## src/rtl/adc_avg_pkg.sv

```systemverilog
// Shared types and sizing helpers for the ADC moving-average filter.
// Holds the controller state encoding and the running-sum width rule.
package adc_avg_pkg;

    localparam int DEFAULT_DATA_WIDTH = 12;

    typedef enum logic [1:0] {
        CLEAR  = 2'd0,
        IDLE   = 2'd1,
        READ   = 2'd2,
        UPDATE = 2'd3
    } avg_state_t;

    // Sum of 2^log2_depth samples of data_width bits never exceeds this width.
    function automatic int sum_width(input int data_width, input int log2_depth);
        return data_width + log2_depth;
    endfunction

endpackage

```

## src/rtl/adc_moving_average_if.sv

```systemverilog
// Sample-in / average-out bundle of the moving-average filter.
// Master drives samples; slave (the filter) returns ready, averages and fill status.
interface adc_moving_average_if
    import adc_avg_pkg::*;
#(
    parameter int DATA_WIDTH = DEFAULT_DATA_WIDTH
);
    logic                  sample_valid;
    logic [DATA_WIDTH-1:0] sample;
    logic                  sample_ready;
    logic                  avg_valid;
    logic [DATA_WIDTH-1:0] avg;
    logic                  filled;

    modport master (
        output sample_valid, sample,
        input  sample_ready, avg_valid, avg, filled
    );

    modport slave (
        input  sample_valid, sample,
        output sample_ready, avg_valid, avg, filled
    );
endinterface

```

## src/rtl/avg_sample_ram.sv

```systemverilog
// Simple dual-port sample window store: one write port, one registered read port.
// Read data appears one cycle after the address; no reset so it maps onto block RAM.
module avg_sample_ram #(
    parameter int DATA_WIDTH = 12,
    parameter int ADDR_WIDTH = 8
) (
    input  logic                  clk,
    input  logic                  i_we,
    input  logic [ADDR_WIDTH-1:0] i_waddr,
    input  logic [DATA_WIDTH-1:0] i_wdata,
    input  logic [ADDR_WIDTH-1:0] i_raddr,
    output logic [DATA_WIDTH-1:0] o_rdata
);
    localparam int DEPTH = 1 << ADDR_WIDTH;

    logic [DATA_WIDTH-1:0] r_mem [DEPTH];
    logic [DATA_WIDTH-1:0] r_rdata;

    always_ff @(posedge clk) begin
        if (i_we) begin
            r_mem[i_waddr] <= i_wdata;
        end
        r_rdata <= r_mem[i_raddr];
    end

    assign o_rdata = r_rdata;
endmodule

```

## src/rtl/adc_moving_average.sv

```systemverilog
// Boxcar average over the last 2^LOG2_DEPTH samples; avg lands 3 cycles after acceptance, ready only in IDLE.
// ADC_AVG_WARMUP_EN: hold back avg_valid until the window has been filled once.
module adc_moving_average
    import adc_avg_pkg::*;
#(
    parameter int DATA_WIDTH = DEFAULT_DATA_WIDTH,
    parameter int LOG2_DEPTH = 8
) (
    input  logic                 clk,
    input  logic                 reset,
    adc_moving_average_if.slave  bus
);
    localparam int                  SUM_W    = sum_width(DATA_WIDTH, LOG2_DEPTH);
    localparam int                  DEPTH    = 1 << LOG2_DEPTH;
    localparam logic [LOG2_DEPTH:0] FULL_CNT = (LOG2_DEPTH+1)'(DEPTH);

    avg_state_t              r_state;
    avg_state_t              w_state_nxt;
    logic [LOG2_DEPTH-1:0]   r_wr_ptr;
    logic [LOG2_DEPTH-1:0]   r_clr_ptr;
    logic [LOG2_DEPTH:0]     r_fill_cnt;
    logic [LOG2_DEPTH:0]     w_fill_nxt;
    logic [SUM_W-1:0]        r_sum;
    logic [SUM_W-1:0]        w_sum_nxt;
    logic [DATA_WIDTH-1:0]   r_sample;
    logic [DATA_WIDTH-1:0]   r_avg;
    logic                    r_avg_valid;
    logic [DATA_WIDTH-1:0]   w_oldest;
    logic                    w_accept;
    logic                    w_pulse;
    logic                    w_ram_we;
    logic [LOG2_DEPTH-1:0]   w_ram_waddr;
    logic [DATA_WIDTH-1:0]   w_ram_wdata;

    assign w_accept   = bus.sample_valid && (r_state == IDLE);
    assign w_sum_nxt  = r_sum + SUM_W'(r_sample) - SUM_W'(w_oldest);
    assign w_fill_nxt = (r_fill_cnt == FULL_CNT) ? r_fill_cnt : r_fill_cnt + 1'b1;

`ifdef ADC_AVG_WARMUP_EN
    assign w_pulse = (w_fill_nxt == FULL_CNT);
`else
    assign w_pulse = 1'b1;
`endif

    always_comb begin
        w_state_nxt = r_state;
        w_ram_we    = 1'b0;
        w_ram_waddr = r_wr_ptr;
        w_ram_wdata = r_sample;
        case (r_state)
            CLEAR: begin
                w_ram_we    = 1'b1;
                w_ram_waddr = r_clr_ptr;
                w_ram_wdata = '0;
                if (r_clr_ptr == '1) begin
                    w_state_nxt = IDLE;
                end
            end
            IDLE: begin
                if (w_accept) begin
                    w_state_nxt = READ;
                end
            end
            READ: begin
                w_state_nxt = UPDATE;
            end
            UPDATE: begin
                w_ram_we    = 1'b1;
                w_state_nxt = IDLE;
            end
            default: w_state_nxt = CLEAR;
        endcase
    end

    always_ff @(posedge clk) begin
        if (reset) begin
            r_state     <= CLEAR;
            r_clr_ptr   <= '0;
            r_wr_ptr    <= '0;
            r_fill_cnt  <= '0;
            r_sum       <= '0;
            r_sample    <= '0;
            r_avg       <= '0;
            r_avg_valid <= 1'b0;
        end else begin
            r_state     <= w_state_nxt;
            r_avg_valid <= 1'b0;
            case (r_state)
                CLEAR: begin
                    r_clr_ptr  <= r_clr_ptr + 1'b1;
                    r_wr_ptr   <= '0;
                    r_fill_cnt <= '0;
                    r_sum      <= '0;
                    r_avg      <= '0;
                end
                IDLE: begin
                    if (w_accept) begin
                        r_sample <= bus.sample;
                    end
                end
                UPDATE: begin
                    // Pointer wraps naturally at the power-of-two window size.
                    r_sum       <= w_sum_nxt;
                    r_wr_ptr    <= r_wr_ptr + 1'b1;
                    r_fill_cnt  <= w_fill_nxt;
                    r_avg       <= w_sum_nxt[SUM_W-1:LOG2_DEPTH];
                    r_avg_valid <= w_pulse;
                end
                default: ;
            endcase
        end
    end

    avg_sample_ram #(
        .DATA_WIDTH (DATA_WIDTH),
        .ADDR_WIDTH (LOG2_DEPTH)
    ) u_ram (
        .clk     (clk),
        .i_we    (w_ram_we),
        .i_waddr (w_ram_waddr),
        .i_wdata (w_ram_wdata),
        .i_raddr (r_wr_ptr),
        .o_rdata (w_oldest)
    );

    assign bus.sample_ready = (r_state == IDLE);
    assign bus.avg_valid    = r_avg_valid;
    assign bus.avg          = r_avg;
    assign bus.filled       = (r_fill_cnt == FULL_CNT);
endmodule

```

## src/flat_wrapper.sv

```systemverilog
// flat-port wrapper written by rule: the top's interface ports become plain ports
module adc_moving_average_flat import adc_avg_pkg::*;
#(
    parameter int DATA_WIDTH = DEFAULT_DATA_WIDTH,
    parameter int LOG2_DEPTH = 8
)
  (clk, reset, bus_sample_valid, bus_sample, bus_sample_ready, bus_avg_valid, bus_avg, bus_filled);
  adc_moving_average_if #(.DATA_WIDTH(DATA_WIDTH)) bus_i ();
  input  logic clk;
  input  logic reset;
  input wire logic [$bits(bus_i.sample_valid)-1:0] bus_sample_valid;
  input wire logic [$bits(bus_i.sample)-1:0] bus_sample;
  output wire logic [$bits(bus_i.sample_ready)-1:0] bus_sample_ready;
  output wire logic [$bits(bus_i.avg_valid)-1:0] bus_avg_valid;
  output wire logic [$bits(bus_i.avg)-1:0] bus_avg;
  output wire logic [$bits(bus_i.filled)-1:0] bus_filled;
  assign bus_i.sample_valid = bus_sample_valid;
  assign bus_i.sample = bus_sample;
  assign bus_sample_ready = bus_i.sample_ready;
  assign bus_avg_valid = bus_i.avg_valid;
  assign bus_avg = bus_i.avg;
  assign bus_filled = bus_i.filled;
  adc_moving_average #(.DATA_WIDTH(DATA_WIDTH), .LOG2_DEPTH(LOG2_DEPTH)) u_core (.clk(clk), .reset(reset), .bus(bus_i));
endmodule
```

## config.mk

```make
export PLATFORM = asap7
export DESIGN_NAME = adc_moving_average_flat
export DESIGN_NICKNAME = d
export VERILOG_FILES = /design/src/rtl/adc_avg_pkg.sv /design/src/rtl/adc_moving_average_if.sv /design/src/rtl/avg_sample_ram.sv /design/src/rtl/adc_moving_average.sv /design/src/flat_wrapper.sv
export SDC_FILE = /design/constraint.sdc
export NUM_CORES = 2
export LEC_CHECK = 0
export ABC_CLOCK_PERIOD_IN_PS = 1720
export BUFFER_PORTS_ARGS = -buffer_cell BUFx2_ASAP7_75t_R
export CAP_MARGIN = 20
export CORE_MARGIN = 2
export CORE_UTILIZATION = 40
export CORNER = WC
export DETAILED_ROUTE_END_ITERATION = 16
export PLACE_DENSITY = 0.59
export SYNTH_ARGS = -nofsm -noshare
export SYNTH_HDL_FRONTEND = slang
export SYNTH_HIERARCHICAL = 1
export SYNTH_MINIMUM_KEEP_SIZE = 0
export SYNTH_SLANG_ARGS = --single-unit
```

## constraint.sdc

```tcl
# times in ps, capacitances in fF
create_clock -name clk -period 1720 [get_ports clk]
set_input_delay 344 -clock clk [delete_from_list [all_inputs] [get_ports clk]]
set_output_delay 344 -clock clk [all_outputs]
set_load 5 [all_outputs]
```

## asap7_excerpts/config.mk

```make
# Some lines of asap7/config.mk
# A value set with ?= is a default, which the design's own settings replace.
export DONT_USE_CELLS          = *x1p*_ASAP7* *xp*_ASAP7*
export DONT_USE_CELLS          += SDF* ICG*
export IO_PLACER_H             ?= M4
export IO_PLACER_V             ?= M5
export MIN_ROUTING_LAYER       ?= M2
export MIN_CLK_ROUTING_LAYER   ?= M4
export MAX_ROUTING_LAYER       ?= M7
```

## asap7_excerpts/tech.lef

```lef
# Some lines of asap7/lef/asap7_tech_1x_201209.lef
LAYER M2
  TYPE ROUTING ;
  DIRECTION HORIZONTAL ;
  WIDTH 0.018 ;
  PITCH 0.045 0.036 ;
END M2
LAYER M3
  TYPE ROUTING ;
  DIRECTION VERTICAL ;
  PITCH 0.036 ;
  WIDTH 0.018 ;
END M3
LAYER M4
  TYPE ROUTING ;
  DIRECTION HORIZONTAL ;
  PITCH 0.048 ;
  WIDTH 0.024 ;
END M4
LAYER M5
  TYPE ROUTING ;
  DIRECTION VERTICAL ;
  PITCH 0.048 ;
  WIDTH 0.024 ;
END M5
LAYER M6
  TYPE ROUTING ;
  DIRECTION HORIZONTAL ;
  PITCH 0.064 ;
  WIDTH 0.032 ;
END M6
LAYER M7
  TYPE ROUTING ;
  DIRECTION VERTICAL ;
  PITCH 0.064 ;
  WIDTH 0.032 ;
  TYPE ROUTING ;
  DIRECTION VERTICAL ;
END M7
# Some lines of asap7/lef/asap7sc7p5t_28_R_1x_220121a.lef
SITE asap7sc7p5t
  CLASS CORE ;
  SIZE 0.054 BY 0.270 ;
END asap7sc7p5t
```

## asap7_excerpts/setRC.tcl

```tcl
# Some lines of asap7/setRC.tcl
# kohm/um and fF/um, for estimates until the routed wires are extracted.
set_layer_rc -layer M2 -resistance 4.62311E-02 -capacitance 1.84542E-01
set_layer_rc -layer M3 -resistance 3.63251E-02 -capacitance 1.53955E-01
set_layer_rc -layer M4 -resistance 2.03083E-02 -capacitance 1.89434E-01
set_layer_rc -layer M5 -resistance 1.93005E-02 -capacitance 1.71593E-01
set_layer_rc -layer M6 -resistance 1.18619E-02 -capacitance 1.76146E-01
set_layer_rc -layer M7 -resistance 1.25311E-02 -capacitance 1.47030E-01
set_wire_rc -signal -resistance 3.23151E-02 -capacitance 1.73323E-01
set_wire_rc -clock -resistance 5.13971E-02 -capacitance 1.44549E-01
```

## asap7_excerpts/cells.lib

```liberty
/* An excerpt, not the whole library; the values are those that the flow read. Cells: for some kinds
   of gate, the type with the most total area after synthesis. It also covers part of the worst
   setup path after layout. Some of that path's arcs have their delay table, with only the index
   points near the path's slews and loads. Where several tables fit an arc's edges, the slowest sets
   its delay; tables that set no delay on this path are left out. The other tables are samples, cut
   to their first index points. Units and nominal conditions, the same in each file, are given once.
   Other cells, attributes and tables are omitted. */
/* asap7/lib/NLDM/asap7sc7p5t_AO_RVT_SS_nldm_211120.lib.gz */
library (asap7sc7p5t_AO_RVT_SS_nldm_211120) {
  delay_model : table_lookup;
  capacitive_load_unit (1,ff);
  leakage_power_unit : "1pW";
  time_unit : "1ps";
  voltage_unit : "1V";
  nom_temperature : 100;
  nom_voltage : 0.63;
  operating_conditions (PVT_0P63V_100C) {
    process : 1;
    temperature : 100;
    voltage : 0.63;
  }
  lu_table_template (delay_template_7x7_x1) {
    variable_1 : input_net_transition;
    variable_2 : total_output_net_capacitance;
  }
  power_lut_template (power_template_7x7_x1) {
    variable_1 : input_transition_time;
    variable_2 : total_output_net_capacitance;
  }
  cell (AO21x1_ASAP7_75t_R) {
    area : 0.08748;
    leakage_power () {
      value : 1595.57;
    }
    pin (Y) {
      direction : output;
      function : "(A1 * A2) + (B)";
      internal_power () {
        related_pin : "B";
        when : "(!A1 * !A2)";
        rise_power (power_template_7x7_x1) {
          index_1 ("5, 10, 20");
          index_2 ("0.72, 1.44, 2.88");
          values ( \
            "0.0825674, 0.085276, 0.087346", \
            "0.0801757, 0.0829891, 0.0852547", \
            "0.0757783, 0.0782676, 0.0810863" \
          );
        }
      }
    }
    pin (A1) {
      direction : input;
      capacitance : 0.514506;
      rise_capacitance : 0.514506;
      fall_capacitance : 0.50706;
    }
    pin (A2) {
      direction : input;
      capacitance : 0.528252;
      rise_capacitance : 0.528014;
      fall_capacitance : 0.528252;
    }
    pin (B) {
      direction : input;
      capacitance : 0.529141;
      rise_capacitance : 0.525341;
      fall_capacitance : 0.529141;
    }
  }
  cell (AOI211x1_ASAP7_75t_R) {
    area : 0.17496;
    pin (Y) {
      direction : output;
      function : "(!A1 * !B * !C) + (!A2 * !B * !C)";
      timing () {
        related_pin : "B";
        timing_sense : negative_unate;
        timing_type : combinational;
        when : "(!A1 * A2 * !C)";
        cell_fall (delay_template_7x7_x1) {
          index_1 ("20, 40, 80");
          index_2 ("0.72, 1.44");
          values ( \
            "16.5387, 20.1726", \
            "22.6223, 27.4032", \
            "31.2695, 37.7163" \
          );
        }
      }
    }
    pin (A1) {
      direction : input;
      capacitance : 0.760731;
      rise_capacitance : 0.758134;
      fall_capacitance : 0.760731;
    }
    pin (A2) {
      direction : input;
      capacitance : 0.842862;
      rise_capacitance : 0.833361;
      fall_capacitance : 0.842862;
    }
    pin (B) {
      direction : input;
      capacitance : 0.820116;
      rise_capacitance : 0.811382;
      fall_capacitance : 0.820116;
    }
    pin (C) {
      direction : input;
      capacitance : 0.904409;
      rise_capacitance : 0.904409;
      fall_capacitance : 0.901558;
    }
  }
}
/* asap7/lib/NLDM/asap7sc7p5t_INVBUF_RVT_SS_nldm_220122.lib.gz */
library (asap7sc7p5t_INVBUF_RVT_SS_nldm_211120) {
  lu_table_template (delay_template_7x7_x1) {
    variable_1 : input_net_transition;
    variable_2 : total_output_net_capacitance;
  }
  cell (BUFx2_ASAP7_75t_R) {
    area : 0.0729;
    leakage_power () {
      value : 1885.9;
    }
    pin (Y) {
      direction : output;
      function : "A";
    }
    pin (A) {
      direction : input;
      capacitance : 0.5065;
      rise_capacitance : 0.5065;
      fall_capacitance : 0.506375;
    }
  }
  cell (BUFx3_ASAP7_75t_R) {
    area : 0.08748;
    pin (Y) {
      direction : output;
      function : "A";
      timing () {
        related_pin : "A";
        timing_sense : positive_unate;
        timing_type : combinational;
        cell_rise (delay_template_7x7_x1) {
          index_1 ("160, 320");
          index_2 ("11.52, 23.04, 46.08");
          values ( \
            "81.1013, 105.991, 155.123", \
            "100.672, 125.284, 174.562" \
          );
        }
      }
    }
    pin (A) {
      direction : input;
      capacitance : 0.587707;
      rise_capacitance : 0.587656;
      fall_capacitance : 0.587707;
    }
  }
  cell (INVx4_ASAP7_75t_R) {
    area : 0.08748;
    pin (Y) {
      direction : output;
      function : "!A";
      timing () {
        related_pin : "A";
        timing_sense : negative_unate;
        timing_type : combinational;
        cell_rise (delay_template_7x7_x1) {
          index_1 ("80, 160");
          index_2 ("23.04, 46.08");
          values ( \
            "70.1159, 106.984", \
            "95.5096, 137.691" \
          );
        }
      }
    }
    pin (A) {
      direction : input;
      capacitance : 2.17094;
      rise_capacitance : 2.17094;
      fall_capacitance : 2.16903;
    }
  }
}
/* asap7/lib/NLDM/asap7sc7p5t_SEQ_RVT_SS_nldm_220123.lib */
library (asap7sc7p5t_SEQ_RVT_SS_nldm_220123) {
  power_lut_template (passive_power_template_7x1) {
    variable_1 : input_transition_time;
  }
  cell (DFFHQNx1_ASAP7_75t_R) {
    area : 0.2916;
    leakage_power () {
      value : 3148.24;
    }
    pin (QN) {
      direction : output;
      function : "IQN";
    }
    pin (CLK) {
      direction : input;
      capacitance : 0.446638;
      rise_capacitance : 0.446567;
      fall_capacitance : 0.446638;
      internal_power () {
        when : "(!D * !QN)";
        fall_power (passive_power_template_7x1) {
          index_1 ("5, 10, 20");
          values ( \
            "0.451302, 0.449199, 0.445102" \
          );
        }
      }
    }
    pin (D) {
      direction : input;
      capacitance : 0.524726;
      rise_capacitance : 0.524726;
      fall_capacitance : 0.518657;
    }
    ff (IQN,IQNN) {
      clocked_on : "CLK";
      next_state : "!D";
    }
  }
}
/* asap7/lib/NLDM/asap7sc7p5t_SIMPLE_RVT_SS_nldm_211120.lib.gz */
library (asap7sc7p5t_SIMPLE_RVT_SS_nldm_211120) {
  lu_table_template (delay_template_7x7_x1) {
    variable_1 : input_net_transition;
    variable_2 : total_output_net_capacitance;
  }
  cell (NOR2x1_ASAP7_75t_R) {
    area : 0.08748;
    leakage_power () {
      value : 1352.53;
    }
    pin (Y) {
      direction : output;
      function : "(!A * !B)";
    }
    pin (A) {
      direction : input;
      capacitance : 0.940205;
      rise_capacitance : 0.913092;
      fall_capacitance : 0.940205;
    }
    pin (B) {
      direction : input;
      capacitance : 0.955654;
      rise_capacitance : 0.955654;
      fall_capacitance : 0.953931;
    }
  }
  cell (OR4x1_ASAP7_75t_R) {
    area : 0.10206;
    pin (Y) {
      direction : output;
      function : "(A) + (B) + (C) + (D)";
      timing () {
        related_pin : "B";
        timing_sense : positive_unate;
        timing_type : combinational;
        cell_fall (delay_template_7x7_x1) {
          index_1 ("5, 10, 20, 40, 80");
          index_2 ("0.72, 1.44, 2.88, 5.76, 11.52");
          values ( \
            "53.5933, 59.8954, 70.001, 86.7188, 116.28", \
            "54.46, 60.7786, 70.8689, 87.5914, 117.189", \
            "56.2461, 62.5703, 72.6589, 89.3761, 118.943", \
            "60.2463, 66.5584, 76.6712, 93.4106, 122.963", \
            "68.0551, 74.5163, 84.7357, 101.497, 131.176" \
          );
        }
      }
    }
    pin (A) {
      direction : input;
      capacitance : 0.553988;
      rise_capacitance : 0.553988;
      fall_capacitance : 0.55117;
    }
    pin (B) {
      direction : input;
      capacitance : 0.50988;
      rise_capacitance : 0.503481;
      fall_capacitance : 0.50988;
    }
    pin (C) {
      direction : input;
      capacitance : 0.505853;
      rise_capacitance : 0.497947;
      fall_capacitance : 0.505853;
    }
    pin (D) {
      direction : input;
      capacitance : 0.524946;
      rise_capacitance : 0.515291;
      fall_capacitance : 0.524946;
    }
  }
}
```

# Use of the excerpt's cells after synthesis
# cell count area_um2
set synth_cells_by_type {}
lappend synth_cells_by_type {DFFHQNx1 3144 916.790}
lappend synth_cells_by_type {AO21x1 4186 366.191}
lappend synth_cells_by_type {NOR2x1 3149 275.475}
lappend synth_cells_by_type {BUFx2 1548 112.849}
lappend synth_cells_by_type {AOI211x1 125 21.870}
lappend synth_cells_by_type {BUFx3 110 9.623}
lappend synth_cells_by_type {OR4x1 81 8.267}
lappend synth_cells_by_type {{other types (40)} 4622 430.912}
lappend synth_cells_by_type {{all cells} 16965 2141.977}

# Slew, load and delay along the final worst setup path
# Extracted parasitics: loads include the wires, and delays are computed at the effective capacitance, not at the whole load.
dict set report layout_path_start {
  path_kind {reg-to-reg}
  launch_clk_at_ps 175.3
}
# cell pins edges input_wire_delay_ps input_slew_ps fanout load_fF cell_delay_ps t_out_ps
set layout_path_arcs {}
lappend layout_path_arcs {DFFHQNx1 {CLK to QN} {rise to fall} 0.0 21.3 7 6.56 119.3 294.7}
lappend layout_path_arcs {INVx4 {A to Y} {fall to rise} 0.4 91.5 42 37.49 89.4 384.5}
lappend layout_path_arcs {BUFx6f {A to Y} {rise to rise} 8.7 163.5 73 61.82 81.3 474.5}
lappend layout_path_arcs {BUFx5 {A to Y} {rise to rise} 67.4 260.1 63 49.80 123.1 664.9}
lappend layout_path_arcs {BUFx3 {A to Y} {rise to rise} 36.5 205.0 52 42.34 139.5 840.9}
lappend layout_path_arcs {OR2x2 {B to Y} {rise to rise} 26.7 240.8 1 0.46 69.4 937.0}
lappend layout_path_arcs {OA211x2 {C to Y} {rise to rise} 0.0 20.2 1 0.88 40.4 977.4}
lappend layout_path_arcs {AOI211x1 {B to Y} {rise to fall} 0.1 24.0 1 0.72 17.7 995.2}
lappend layout_path_arcs {OR4x1 {B to Y} {fall to fall} 0.1 56.3 1 4.31 87.6 1082.8}
lappend layout_path_arcs {AO33x2 {A2 to Y} {fall to fall} 1.7 63.4 1 0.66 71.5 1156.0}
lappend layout_path_arcs {OA21x2 {A2 to Y} {fall to fall} 0.1 21.2 1 0.66 37.8 1193.9}
lappend layout_path_arcs {OR4x1 {B to Y} {fall to fall} 0.1 14.2 1 1.15 59.0 1252.9}
lappend layout_path_arcs {OA21x2 {B to Y} {fall to fall} 0.1 27.5 1 0.58 30.3 1283.3}
dict set report layout_path_end {
  arrival_ps 1283.4
  required_time_ps 1882.5
  setup_slack_ps 599.2
}

==> results.cfg <==
[placement]
dp_hpwl_microns = 34700
dpl.cell_count = 16495
placement.io_buffers = 29
placed_cell_area_sq_um = 2080
gp_congestion = 0.586

[clock_tree]
cts_buffer_depth = 4
setup_fix_bufs_post_cts = 0
cts_resized = 0
cts.root.buffer_cell = BUFx16f_ASAP7_75t_R
cts.clk_slew.worst_paths_ps = 22
worstSkewPairLatency_ps = 180
cts_tree = done
clock_sink_count = 3144
cts_buffers = 182
htree_num_levels = 4
cts.hold.buffers_added = 0

[die]
fp.dieArea_sq_um = 5960
die-width_microns = 77.2
rows = 270
top_level_ports = 30
die_h_microns = 77.2
floorplan.initialDensity_pct = 40.2
core_area_sq_um = 5330

[sta]
final_min_period_over_clock_period_pct = 65.2
timing.fmax_ghz = 0.892
report.final.hold_viol_count = 0
final.setup_skew_ps = 19.3
rsz_0062_raised_after_global_routing = no
worst-slew-pin-transition_ps = 286
finalWorstPathRequiredPeriod_ps = 1121
report.final.setup_viol = 0
final-max-slew-violation-count = 0
slew_headroom_pct = 10.7
final.setup.tns_ps = 0

[route]
drt_iter0_drc = 3446
final_routed_drc_violation_total = 0
route.final.wire_length_microns = 57600
drtPass1Iterations = 4
route.vias.total = 147109
postRouteAntennaNets = 0
drt-wirelength-per-cell_microns = 3.42
vias_per_cell = 8.74

[critical_path]
cp_data_required_time_ps = 1883
critical_path_arrival_ps = 1283
worst_r2r_path_depth = 12
worstPathMaxFanout = 73
endpoint_kind = flip-flop
criticalPathCategory = flip-flop to flip-flop
worstSetupStartpointType = flip-flop

[global_route]
grt_remaining_overflow = 0
overall_track_demand_over_capacity_in_global_routing_pct = 11.0
grt_pass1_vias = 121476
grt_start_max_net_pins = 81
first_pass_grt_wire_length_microns = 80500

[synth]
syn-mean-instance-area_sq_um = 0.126
sequential_element_share_of_the_synthesized_area_pct = 42.8
netlist_area_sq_um = 2140
synth_fp_nets = 16992
asyncSetResetFlopFracSynth_pct = 0
yosysWarningCount = 34
postSynth.topFlopCell = DFFHQNx1_ASAP7_75t_R
synth-seq-cells = 3144
post_synthesis_cell_count = 16965
synth.lib_cells_used.distinct = 47

[finish]
register_area_sq_um = 917
layoutNonFillerInstCount = 16823
drive_above_1_share_pct = 19.0
multiInputGateArea_sq_um = 1070
layout.core_utilization_pct = 40.9
final_cell_mix = AO21x1_ASAP7_75t_R, NOR2x1_ASAP7_75t_R, DFFHQNx1_ASAP7_75t_R
area_growth_pct = 1.68
antennaDiodeCount = 0
fin_area_sq_um = 2180
layout.cells.most_common = AO21x1_ASAP7_75t_R
n_fill_cell = 25226
fin_nets = 15894

[hold_path]
min_path_type = flip-flop to flip-flop
timing.hold.worst_path_depth = 2

[power]
leakage_uw = 29.8
peakVddDrop_mv = 0.922
power_density_nw_per_um2 = 1770

[status]
outcome = finished clean

[job]
max_cap_violations = 0
metrics by stage:
step	setup WS (ps)	total power, uW	hold WS, ps
after floorplan	967	2250	100
after global placement	660	2290	104
after detailed placement	655	2290	103
after CTS	646	3850	104
after global routing	585	3920	105
final	599	3850	104
logic make-up (layout without fill, tap and decap cells):
group,Yosys count,after routing,synth area share [%]
xor+xnor,35,35,0.263
buf+inv,2351,1397,7.17
compound gates,5750,5750,26.3
fa+ha+maj,19,19,0.157
flops,3144,3144,42.8
simple gates,5666,5666,23.3
cell usage after synthesis (71+ instances only):
| cell | count | share of area [%] |
|---|---|---|
| AO21x1_ASAP7_75t_R | 4186 | 17 |
| NOR2x1_ASAP7_75t_R | 3149 | 13 |
| DFFHQNx1_ASAP7_75t_R | 3144 | 43 |
| BUFx2_ASAP7_75t_R | 1548 | 5.3 |
| AND2x2_ASAP7_75t_R | 977 | 4.0 |
| OA211x2_ASAP7_75t_R | 835 | 4.5 |
| NAND2x1_ASAP7_75t_R | 825 | 3.4 |
| INVx1_ASAP7_75t_R | 679 | 1.4 |
| OR2x2_ASAP7_75t_R | 231 | 0.94 |
| OR3x1_ASAP7_75t_R | 197 | 0.80 |
| AOI21x1_ASAP7_75t_R | 171 | 0.93 |
| AND3x1_ASAP7_75t_R | 164 | 0.67 |
| AOI211x1_ASAP7_75t_R | 125 | 1.0 |
| BUFx3_ASAP7_75t_R | 110 | 0.45 |
| OA21x2_ASAP7_75t_R | 82 | 0.39 |
| OAI21x1_ASAP7_75t_R | 81 | 0.44 |
| OR4x1_ASAP7_75t_R | 81 | 0.39 |
| OA33x2_ASAP7_75t_R | 71 | 0.48 |
critical path, stage by stage (launching register included):
cell and delay, ps:
DFFHQNx1_ASAP7_75t_R 119, INVx4_ASAP7_75t_R 89, BUFx6f_ASAP7_75t_R 81, BUFx5_ASAP7_75t_R 123, BUFx3_ASAP7_75t_R 139, OR2x2_ASAP7_75t_R 69
OA211x2_ASAP7_75t_R 40, AOI211x1_ASAP7_75t_R 18, OR4x1_ASAP7_75t_R 88, AO33x2_ASAP7_75t_R 72, OA21x2_ASAP7_75t_R 38, OR4x1_ASAP7_75t_R 59
OA21x2_ASAP7_75t_R 30
flip-flops by register name (all words and copies together), names as in the netlist:
signal and flops:
u_core/u_ram/o_rdata 12, u_core/bus.avg_valid 1, u_core/u_ram/r_mem 3072, u_core/r_fill_cnt 9, u_core/r_clr_ptr 8, u_core/r_state 2
u_core/r_sample 12, u_core/r_sum 20, u_core/r_wr_ptr 8
layer usage:
layer	vias to the layer above	GRT usage [%]	routed length [microns]
M1	54364	-	-
M2	83972	27.5	23700
M3	8258	22.1	27100
M4	507	2.69	5890
M5	8	1.14	850
M6	0	0	9
M7	-	0	0
final timing paths:
| kind | from | end | slack [ps] |
|---|---|---|---|
| setup / recovery | u_core/r_wr_ptr[0]$_SDFFE_PP0P_ | u_core/u_ram/o_rdata[8]$_DFF_P_ | 599 |
| hold reg to reg | u_core/u_ram/r_mem[73][1]$_DFFE_PP_ | u_core/u_ram/r_mem[73][1]$_DFFE_PP_ | 104 |
| setup reg to reg | u_core/r_wr_ptr[0]$_SDFFE_PP0P_ | u_core/u_ram/o_rdata[8]$_DFF_P_ | 599 |
| hold / removal | u_core/u_ram/r_mem[73][1]$_DFFE_PP_ | u_core/u_ram/r_mem[73][1]$_DFFE_PP_ | 104 |
power breakdown:
| part | internal, uW | switching (uW) | total [uW] |
|---|---|---|---|
| Combinational | 168 | 109 | 295 |
| Sequential | 1870 | 60.9 | 1940 |
| Clock | 986 | 625 | 1610 |
cell type report:
class	count	area share, %
Multi-Input combinational cell	11470	49.2
Timing Repair Buffer	384	1.57
Inverter	685	1.41
Tap cell	812	1.09
Sequential cell	3144	42.1
Clock inverter	30	0.190
Clock buffer	298	4.46
(Power assumes the default switching activity.)
